File: src/rtl/pim_pkg.sv
// ------------------------------------------------------------------------
// pim_pkg: shared types and helpers for the PIM input splitter. Rev 1.0
// ------------------------------------------------------------------------
`default_nettype none

package pim_pkg;

  localparam int DATA_WIDTH_INPUT = 8;
  localparam int LANE_W           = DATA_WIDTH_INPUT + 1;
  localparam int MAX_W            = 31;

  typedef enum logic [0:0] {
    IDLE  = 1'b0,
    SHIFT = 1'b1
  } state_t;

  // Returns {sat, magnitude}; magnitude clamps to 2^w-1 when |x| needs w+1 bits.
  function automatic logic [MAX_W:0] sat_abs(input logic [MAX_W:0] x, input int unsigned w);
    logic [MAX_W:0] mag;
    logic [MAX_W:0] lim;
    logic           sat;
    mag = x[MAX_W] ? (~x + (MAX_W+1)'(1)) : x;
    lim = ((MAX_W+1)'(1) << w) - (MAX_W+1)'(1);
    sat = (mag > lim);
    if (sat) begin
      mag = lim;
    end
    return {sat, mag[MAX_W-1:0]};
  endfunction

endpackage

`default_nettype wire

File: src/rtl/pim_lane_serializer.sv
// ------------------------------------------------------------------------
// pim_lane_serializer: one lane's pos/neg magnitude split and shifters. Rev 1.0
// ------------------------------------------------------------------------
`default_nettype none

module pim_lane_serializer
  import pim_pkg::*;
#(
  parameter int W = DATA_WIDTH_INPUT
) (
  input  logic         clk,
  input  logic         rst,
  input  logic         load,
  input  logic         shift,
  input  logic [W:0]   lane_in,
  output logic         pos_bit,
  output logic         neg_bit,
  output logic         sat_flag
);

  logic [MAX_W:0] lane_ext;
  logic [MAX_W:0] abs_res;
  logic [W-1:0]   pos_d, pos_q;
  logic [W-1:0]   neg_d, neg_q;
  logic           sat_d, sat_q;
  logic           unused_abs;

  assign unused_abs = ^abs_res[MAX_W-1:W];

  always_comb begin
    lane_ext = {{(MAX_W-W){lane_in[W]}}, lane_in};
    abs_res  = sat_abs(lane_ext, W);
    pos_d    = pos_q;
    neg_d    = neg_q;
    sat_d    = sat_q;
    // A load on the final beat must win over the shift of the old vector.
    if (load) begin
      sat_d = abs_res[MAX_W];
      if (lane_in[W]) begin
        pos_d = '0;
        neg_d = abs_res[W-1:0];
      end else begin
        pos_d = lane_in[W-1:0];
        neg_d = '0;
      end
    end else if (shift) begin
      pos_d = pos_q >> 1;
      neg_d = neg_q >> 1;
    end
  end

  always_ff @(posedge clk) begin
    if (rst) begin
      pos_q <= '0;
      neg_q <= '0;
      sat_q <= 1'b0;
    end else begin
      pos_q <= pos_d;
      neg_q <= neg_d;
      sat_q <= sat_d;
    end
  end

  assign pos_bit  = pos_q[0];
  assign neg_bit  = neg_q[0];
  assign sat_flag = sat_q;

endmodule

`default_nettype wire

File: src/rtl/pim_input_splitter.sv
// ------------------------------------------------------------------------
// pim_input_splitter: signed vector to bit-serial pos/neg magnitude planes. Rev 1.0
// ------------------------------------------------------------------------
`default_nettype none

module pim_input_splitter
  import pim_pkg::*;
#(
  parameter int Data_width_input = 8,
  parameter int N_lanes          = 4
) (
  input  logic                                    clk,
  input  logic                                    rst,
  input  logic                                    in_valid,
  output logic                                    in_ready,
  input  logic [N_lanes*(Data_width_input+1)-1:0] in_data,
  output logic                                    out_valid,
  input  logic                                    out_ready,
  output logic [N_lanes-1:0]                      pos_bit,
  output logic [N_lanes-1:0]                      neg_bit,
  output logic [$clog2(Data_width_input)-1:0]     bit_idx,
  output logic                                    bit_last,
  output logic [N_lanes-1:0]                      sat_flag
);

  localparam int W     = Data_width_input;
  localparam int LW    = W + 1;
  localparam int IDX_W = $clog2(W);
  localparam logic [IDX_W-1:0] LAST_IDX = IDX_W'(W - 1);

  state_t           state_d, state_q;
  logic [IDX_W-1:0] bit_idx_d, bit_idx_q;
  logic             beat;
  logic             accept;

  always_comb begin
    out_valid = (state_q == SHIFT);
    bit_last  = out_valid && (bit_idx_q == LAST_IDX);
    beat      = out_valid && out_ready;
    // Gating with rst keeps the reset cycle from looking like an accept slot.
    in_ready  = !rst && ((state_q == IDLE) || (beat && bit_last));
    accept    = in_valid && in_ready;
    state_d   = state_q;
    bit_idx_d = bit_idx_q;
    case (state_q)
      IDLE: begin
        if (accept) begin
          state_d   = SHIFT;
          bit_idx_d = '0;
        end
      end
      SHIFT: begin
        if (beat) begin
          if (bit_last) begin
            state_d   = accept ? SHIFT : IDLE;
            bit_idx_d = '0;
          end else begin
            bit_idx_d = bit_idx_q + IDX_W'(1);
          end
        end
      end
      default: begin
        state_d   = IDLE;
        bit_idx_d = '0;
      end
    endcase
  end

  always_ff @(posedge clk) begin
    if (rst) begin
      state_q   <= IDLE;
      bit_idx_q <= '0;
    end else begin
      state_q   <= state_d;
      bit_idx_q <= bit_idx_d;
    end
  end

  assign bit_idx = bit_idx_q;

  for (genvar k = 0; k < N_lanes; k++) begin : g_lane
    pim_lane_serializer #(
      .W (W)
    ) u_lane (
      .clk      (clk),
      .rst      (rst),
      .load     (accept),
      .shift    (beat),
      .lane_in  (in_data[k*LW +: LW]),
      .pos_bit  (pos_bit[k]),
      .neg_bit  (neg_bit[k]),
      .sat_flag (sat_flag[k])
    );
  end

endmodule

`default_nettype wire

File: config.mk
export PLATFORM = asap7
export DESIGN_NAME = pim_input_splitter
export DESIGN_NICKNAME = d
export VERILOG_FILES = /design/src/rtl/pim_pkg.sv /design/src/rtl/pim_lane_serializer.sv /design/src/rtl/pim_input_splitter.sv
export SDC_FILE = /design/constraint.sdc
export NUM_CORES = 1
export LEC_CHECK = 0
export ABC_AREA = 1
export BUFFER_PORTS_ARGS = -buffer_cell BUFx2_ASAP7_75t_R
export CAP_MARGIN = 20
export CELL_PAD_IN_SITES_DETAIL_PLACEMENT = 1
export CELL_PAD_IN_SITES_GLOBAL_PLACEMENT = 2
export CORE_UTILIZATION = 40
export CORNER = TC
export CTS_CLUSTER_DIAMETER = 10
export DETAILED_ROUTE_END_ITERATION = 12
export GPL_ROUTABILITY_DRIVEN = 0
export PLACE_DENSITY_LB_ADDON = 0.08
export SYNTH_ARGS = -nofsm -noshare
export SYNTH_HDL_FRONTEND = slang
export SYNTH_HIERARCHICAL = 1
export SYNTH_MINIMUM_KEEP_SIZE = 0
export SYNTH_SLANG_ARGS = --single-unit
File: constraint.sdc
# times in ps, capacitances in fF
create_clock -name clk -period 550 [get_ports clk]
set_input_delay 27.5 -clock clk [delete_from_list [all_inputs] [get_ports clk]]
set_output_delay 27.5 -clock clk [all_outputs]
set_load 0.5 [all_outputs]
---- After elaboration in Yosys (flattened, before gate mapping) ----
Cells that the tools add are included.
word-level totals
  input port bits ......................... 40
  word-level logic and storage cells ...... 80
  output and inout bits ................... 18
  register bits after elaboration ......... 72
operators by class
  magnitude comparators ................... 4
  bitwise logic cells ..................... 5
  mux-type cells .......................... 40
  add/sub/neg operators ................... 5
  equality and inequality tests ........... 3
  reductions and logical operators ........ 9
operators by type and width
  cell                     count
  $mux W8                  28
  $add A32 B1 Y32 const B  4
  $gt A32 B8 Y1 const B    4
  $mux W32                 4
  $not A32 Y32             4
  $mux W3                  3
  $pmux W3 S2              1
  $logic_and A1 B1 Y1      5
  $add A3 B1 Y3 const B    1
  $eq A3 B3 Y1 const B     1
  $mux W1                  3
  $ne A2 B1 Y1 const B     1
  $ne A2 B2 Y1 const B     1
  $pmux W1 S2              1
  $reduce_and A2 Y1        1
  $reduce_bool A2 Y1       1
  $logic_not A1 Y1         1
  $logic_or A1 B1 Y1       1
  $not A1 Y1               1

---- Depth between registers and ports, before layout ----
  word-level depth ........................ 10
  gate-level depth with buffers ........... 9
  mapped depth without buffers ............ 8

---- Cells and area by module ----
Netlist, hierarchy kept.
by module, submodules not included
  module               cells each  area an instance (µm²)  seq. area each (µm²)  instances
  pim_lane_serializer  128         15.484                  4.957                 4
  pim_input_splitter   36          4.389                   1.166                 1

---- Worst setup path before layout ----
No wires, ideal clock.
  kind .................................... flip-flop to flip-flop
  start point ............................. register bit_idx_q[0] (netlist: bit_idx[0])
  end point ............................... register g_lane[0].u_lane.pos_q[1]
  buffers on the path ..................... 1
  data required time ...................... 529.1 ps
  stages on the path, launching flop included .. 10
  library setup time ...................... 20.9 ps
  clock period less this slack ............ 371.7 ps
  arrival time ............................ 350.9 ps
  path slack .............................. 178.3 ps
  cell sequence ........................... DFFHQNx1 BUFx6f NOR3x1 AOI21x1 NOR3x1 INVx1 NOR2x1 INVx1 OA22x2 AOI21x1
between the ends
  word-level cells in the longest chain between the ends .. 7
  elaborated cells on any way between the ends .. 8
  classes of those cells .................. 1 x eq/ne; 1 x mux; 6 x reduce/logical
ends and longest elaborated chain
  item                                           line                       text
  start, declared                                pim_input_splitter.sv:32   logic [IDX_W-1:0] bit_idx_d, bit_idx_q;
  start signal, assigned                         pim_input_splitter.sv:75   bit_idx_q <= bit_idx_d;
  $eq A3 B3 Y1 (*)                               pim_input_splitter.sv:38   bit_last = out_valid && (bit_idx_q == LAST_IDX);
  $logic_and A1 B1 Y1 (*)                        pim_input_splitter.sv:38
  $logic_and A1 B1 Y1 (*)                        pim_input_splitter.sv:41   in_ready = !rst && ((state_q == IDLE) || (beat && bit_last));
  $logic_or A1 B1 Y1 (*)                         pim_input_splitter.sv:41
  $logic_and A1 B1 Y1 (*)                        pim_input_splitter.sv:41
  $logic_and A1 B1 Y1 (*)                        pim_input_splitter.sv:42   accept = in_valid && in_ready;
  net accept                                     pim_input_splitter.sv:34   logic accept;
  $mux W8 or $reduce_bool A2 Y1 (tied branches)  --
  end signal, assigned                           pim_lane_serializer.sv:58  pos_q <= pos_d;
  end, declared                                  pim_lane_serializer.sv:23  logic [W-1:0] pos_d, pos_q;
The timed path passes the listed nets; every way through them passes the cells marked *.
A chain may end at the register's enable or synchronous reset.

---- Worst setup path after layout ----
  start point ............................. register state_q (netlist: out_valid)
  end point ............................... register g_lane[1].u_lane.pos_q[5]
between the ends
  word-level cells in the longest chain between the ends .. 6
  elaborated cells on any way between the ends .. 9
  classes of those cells .................. 1 x mux; 1 x bitwise; 7 x reduce/logical
ends and longest elaborated chain
  item                                           line                       text
  start, declared                                pim_input_splitter.sv:31   state_t state_d, state_q;
  start signal, assigned                         pim_input_splitter.sv:74   state_q <= state_d;
  $logic_and A1 B1 Y1 (*)                        pim_input_splitter.sv:39   beat = out_valid && out_ready;
  net beat                                       pim_input_splitter.sv:33   logic beat;
  $logic_and A1 B1 Y1                            pim_input_splitter.sv:41
  $logic_or A1 B1 Y1                             pim_input_splitter.sv:41
  $logic_and A1 B1 Y1                            pim_input_splitter.sv:41
  $logic_and A1 B1 Y1                            pim_input_splitter.sv:42
  $mux W8 or $reduce_bool A2 Y1 (tied branches)  --
  end signal, assigned                           pim_lane_serializer.sv:58
  end, declared                                  pim_lane_serializer.sv:23
Marks and branches as above.

==> run_results.csv <==
group,metric,value,unit
status,status,"finished, final reports clean",
logic_synthesis,synth.net_count,588,
cts,cts_setup_buffers,0,
timing,max_freq,2690,MHz
pwr,switching_share,30.2,%
logic_synthesis,yosysTopAreaCell,"DFFHQNx1",
timing,finalClockSkew,4.54,ps
hold_path,hp-class,"in2reg",
finish,antennaDiodeCount,0,
cts,holdBufCountCts,2,
timing,setup_viol,0,
cts,cts.sinks,72,
drt,wl,1370,um
pwr,internal_power,254,uW
pwr,netSwitchingPower,110,uW
placed_design,placed_area,72.3,sq um
cts,cts-resized-gates,0,
pwr,vdd_ir_drop_max,1310,uV
floorplan,num_rows,47,
logic_synthesis,ys_seq_area_share,31.7,%
floorplan,io_pins,58,
drt,wl_m3,707,um
finish,syn_to_final_growth,11.4,%
pwr,pwr-share-seq,48.9,%
finish,num-nets-final,646,
logic_synthesis,ys_types,27,
finish,final_cells,702,
timing,period_needed,372,ps
cts,cts_buffers,9,
timing,fin_setup_tns,0,ps
timing,rsz0062_at_grt,"no",
global_route,grt_pass1_vias,4714,
floorplan,fp.dieH,14.9,um
logic_synthesis,synthCells,548,
logic_synthesis,syn-cell-area,66.3,sq um
floorplan,start_util,40.8,%
pwr,clkPwrFrac,26.9,%
cts,cts_root_buffer,"BUFx4",
timing,finalCritPeriodShare,67.7,%
pwr,p_per_area,4930,nW/um^2
logic_synthesis,yosysWarnings,36,
timing,hold_viol_final,0,
hold_path,holdCritStartpoint,"in_data[12]",
logic_synthesis,yosys_most_used_dff,"DFFHQNx1",
floorplan,dieArea,221,sq um
global_route,grt_pass1_wl,2270,um
global_route,track_usage,7.89,%
logic_synthesis,synth_area_leaders,"DFFHQNx1 32%, AOI21x1 12%, AO21x1 9.0%",
critical_path,endpoint_kind,"register",
drt,drt_first_pass_iters,3,
finish,n_fill_cell,1103,
placed_design,placedCellCount,687,
logic_synthesis,ys_ff_latch,72,
finish,drive_gt1_share,31.3,%
timing,tightest_slew,170,ps
logic_synthesis,ys_async_sr_fraction,0,%
flow_run,cap_viol_max_count,0,
critical_path,cp_data_required_time,602,ps
critical_path,crit_fanout,28,
critical_path,r2r-start,"out_valid",
drt,dr_wl_m4,75,um
cts,cts_tree,"built",
hold_path,whs_endpoint,"g_lane[1].u_lane/pos_q[3]",
placed_design,port_buffers,57,
global_route,overflow,0,
critical_path,worstSetupPathType,"reg2reg",
logic_synthesis,synth_top_area_share,31.7,%
critical_path,crit_path_start_kind,"register",
drt,via_count,4575,
pwr,power_frac_comb,24.2,%
logic_synthesis,post-synth-top-count-cell,"INVx1",
pwr,leakagePower,58.9,nW
drt,post_drt_wl_per_cell,1.96,um
cts,h-tree-depth,3,
critical_path,reg2reg_slack,178,ps
placed_design,place_ws,175,ps
placed_design,hpwl,1070,um
drt,postRouteAntennaNets,0,
logic_synthesis,synth_commonest_cells,"96 x INVx1, 72 x DFFHQNx1, 69 x AOI21x1",
critical_path,r2r_cells,6,
global_route,grt_max_degree,49,
drt,first_iter_violations,97,
floorplan,die_width,14.9,um
hold_path,hold_depth,4,
timing,max_slew_margin,46.8,%
critical_path,cp_data_arrival_time,424,ps
timing,setup_slack,178,ps
finish,final_area,73.9,sq um
critical_path,r2r_end,"g_lane[1].u_lane/pos_q[5]",
drt,vias_per_cell,6.52,
drt,drc,0,
cts,clk_latency,64,ps
timing,hold_ws,3.54,ps
cts,clockBufferDepth,2,
floorplan,coreArea,162,sq um
logic_synthesis,avgSynthCellArea,0.121,sq um
cts,clk_pin_slew,23,ps
timing,drv_slew,0,
drt,m2_length,555,um
[cell type report]
cell class              instances  area (sq um)  share of cell area [%]
clock buffers                  13          1.43                    1.93
inverters                     114          5.42                    7.34
multi-input cells             344          38.4                    52.0
flip-flops and latches         72          21.0                    28.4
well taps                      94          2.74                    3.71
repair buffers                 65          4.88                    6.61
[cell usage in the layout (no fill, tap or decap), types with 5 or more instances in the layout]
master and n:
INVx1 96, DFFHQNx1 72, AOI21x1 69, AO21x1 68, BUFx2 60, NAND2x1 30
NOR2x1 28, OA21x2 23, OAI21x1 23, AND2x2 13, XOR2x2 12, OA211x2 12
OA22x2 12, INVx2 10, NOR2x2 10, BUFx4 9, NAND2x2 8, AO22x1 8
NOR3x1 6, AND3x1 5, NAND3x1 5, BUFx3 5
[through the flow]
| stage | power [mW] | utilization (%) |
|---|---|---|
| 6_report | 0.364 | 45.5 |
| 5_1_grt | 0.377 | 45.5 |
| 4_1_cts | 0.367 | 45.5 |
| 3_5_place_dp | 0.273 | 44.5 |
| 3_3_place_gp | 0.272 | 44.5 |
| 2_1_floorplan | 0.254 | - |
[logic make-up after synthesis]
kind of cell / after synthesis / share of synthesized area [%]
xor+xnor: 12 / 2.90
flops: 72 / 31.7
buf+inv: 132 / 10.4
compound gates: 223 / 36.6
simple gates: 109 / 18.4
[power groups by stage]
| stage | combinational [mW] | sequential [mW] | clock, mW |
|---|---|---|---|
| after floorplan | 0.0711 | 0.183 | 0 |
| after global placement | 0.0881 | 0.184 | 0 |
| after detailed placement | 0.0887 | 0.184 | 0 |
| after CTS | 0.0893 | 0.178 | 0.100 |
| after global routing | 0.0936 | 0.179 | 0.105 |
| final | 0.0882 | 0.178 | 0.0979 |
[state kept, by name, indices dropped and copies added (netlist names)]
name	flops
bit_idx	3
g_lane.u_lane/neg_q	32
g_lane.u_lane/pos_q	32
out_valid	1
g_lane.u_lane/sat_flag	4
[critical path, cell delays in order, from the launching register on]
cell and delay [ps]:
DFFHQNx1 67, INVx2 22, AND2x2 94, NOR2x2 75, INVx2 43, OA21x2 32
OA21x2 21
[how the worst max path moves through the flow]
| stage | slack [ps] | startpoint | end | cells after the start |
|---|---|---|---|---|
| final | 178 | out_valid | g_lane[1].u_lane/pos_q[5] | 6 |
| after global placement | 179 | out_valid | g_lane[1].u_lane/pos_q[5] | 6 |
| after floorplan | 178 | bit_idx[0] | g_lane[0].u_lane/pos_q[1] | 9 |
| after global routing | 161 | out_valid | g_lane[1].u_lane/neg_q[3] | 6 |
| after CTS | 176 | out_valid | g_lane[0].u_lane/pos_q[5] | 6 |
| after detailed placement | 175 | out_valid | g_lane[0].u_lane/pos_q[5] | 6 |
[layer usage]
metal | track usage [%] | share of wire (%)
M2 | 17.0 | 40
M3 | 16.5 | 51
M4 | 2.70 | 5.5
M5 | 1.93 | 2.5
M6 | 0 | 0
M7 | 0 | 0
Note: power is estimated with default switching activity, not from simulation.
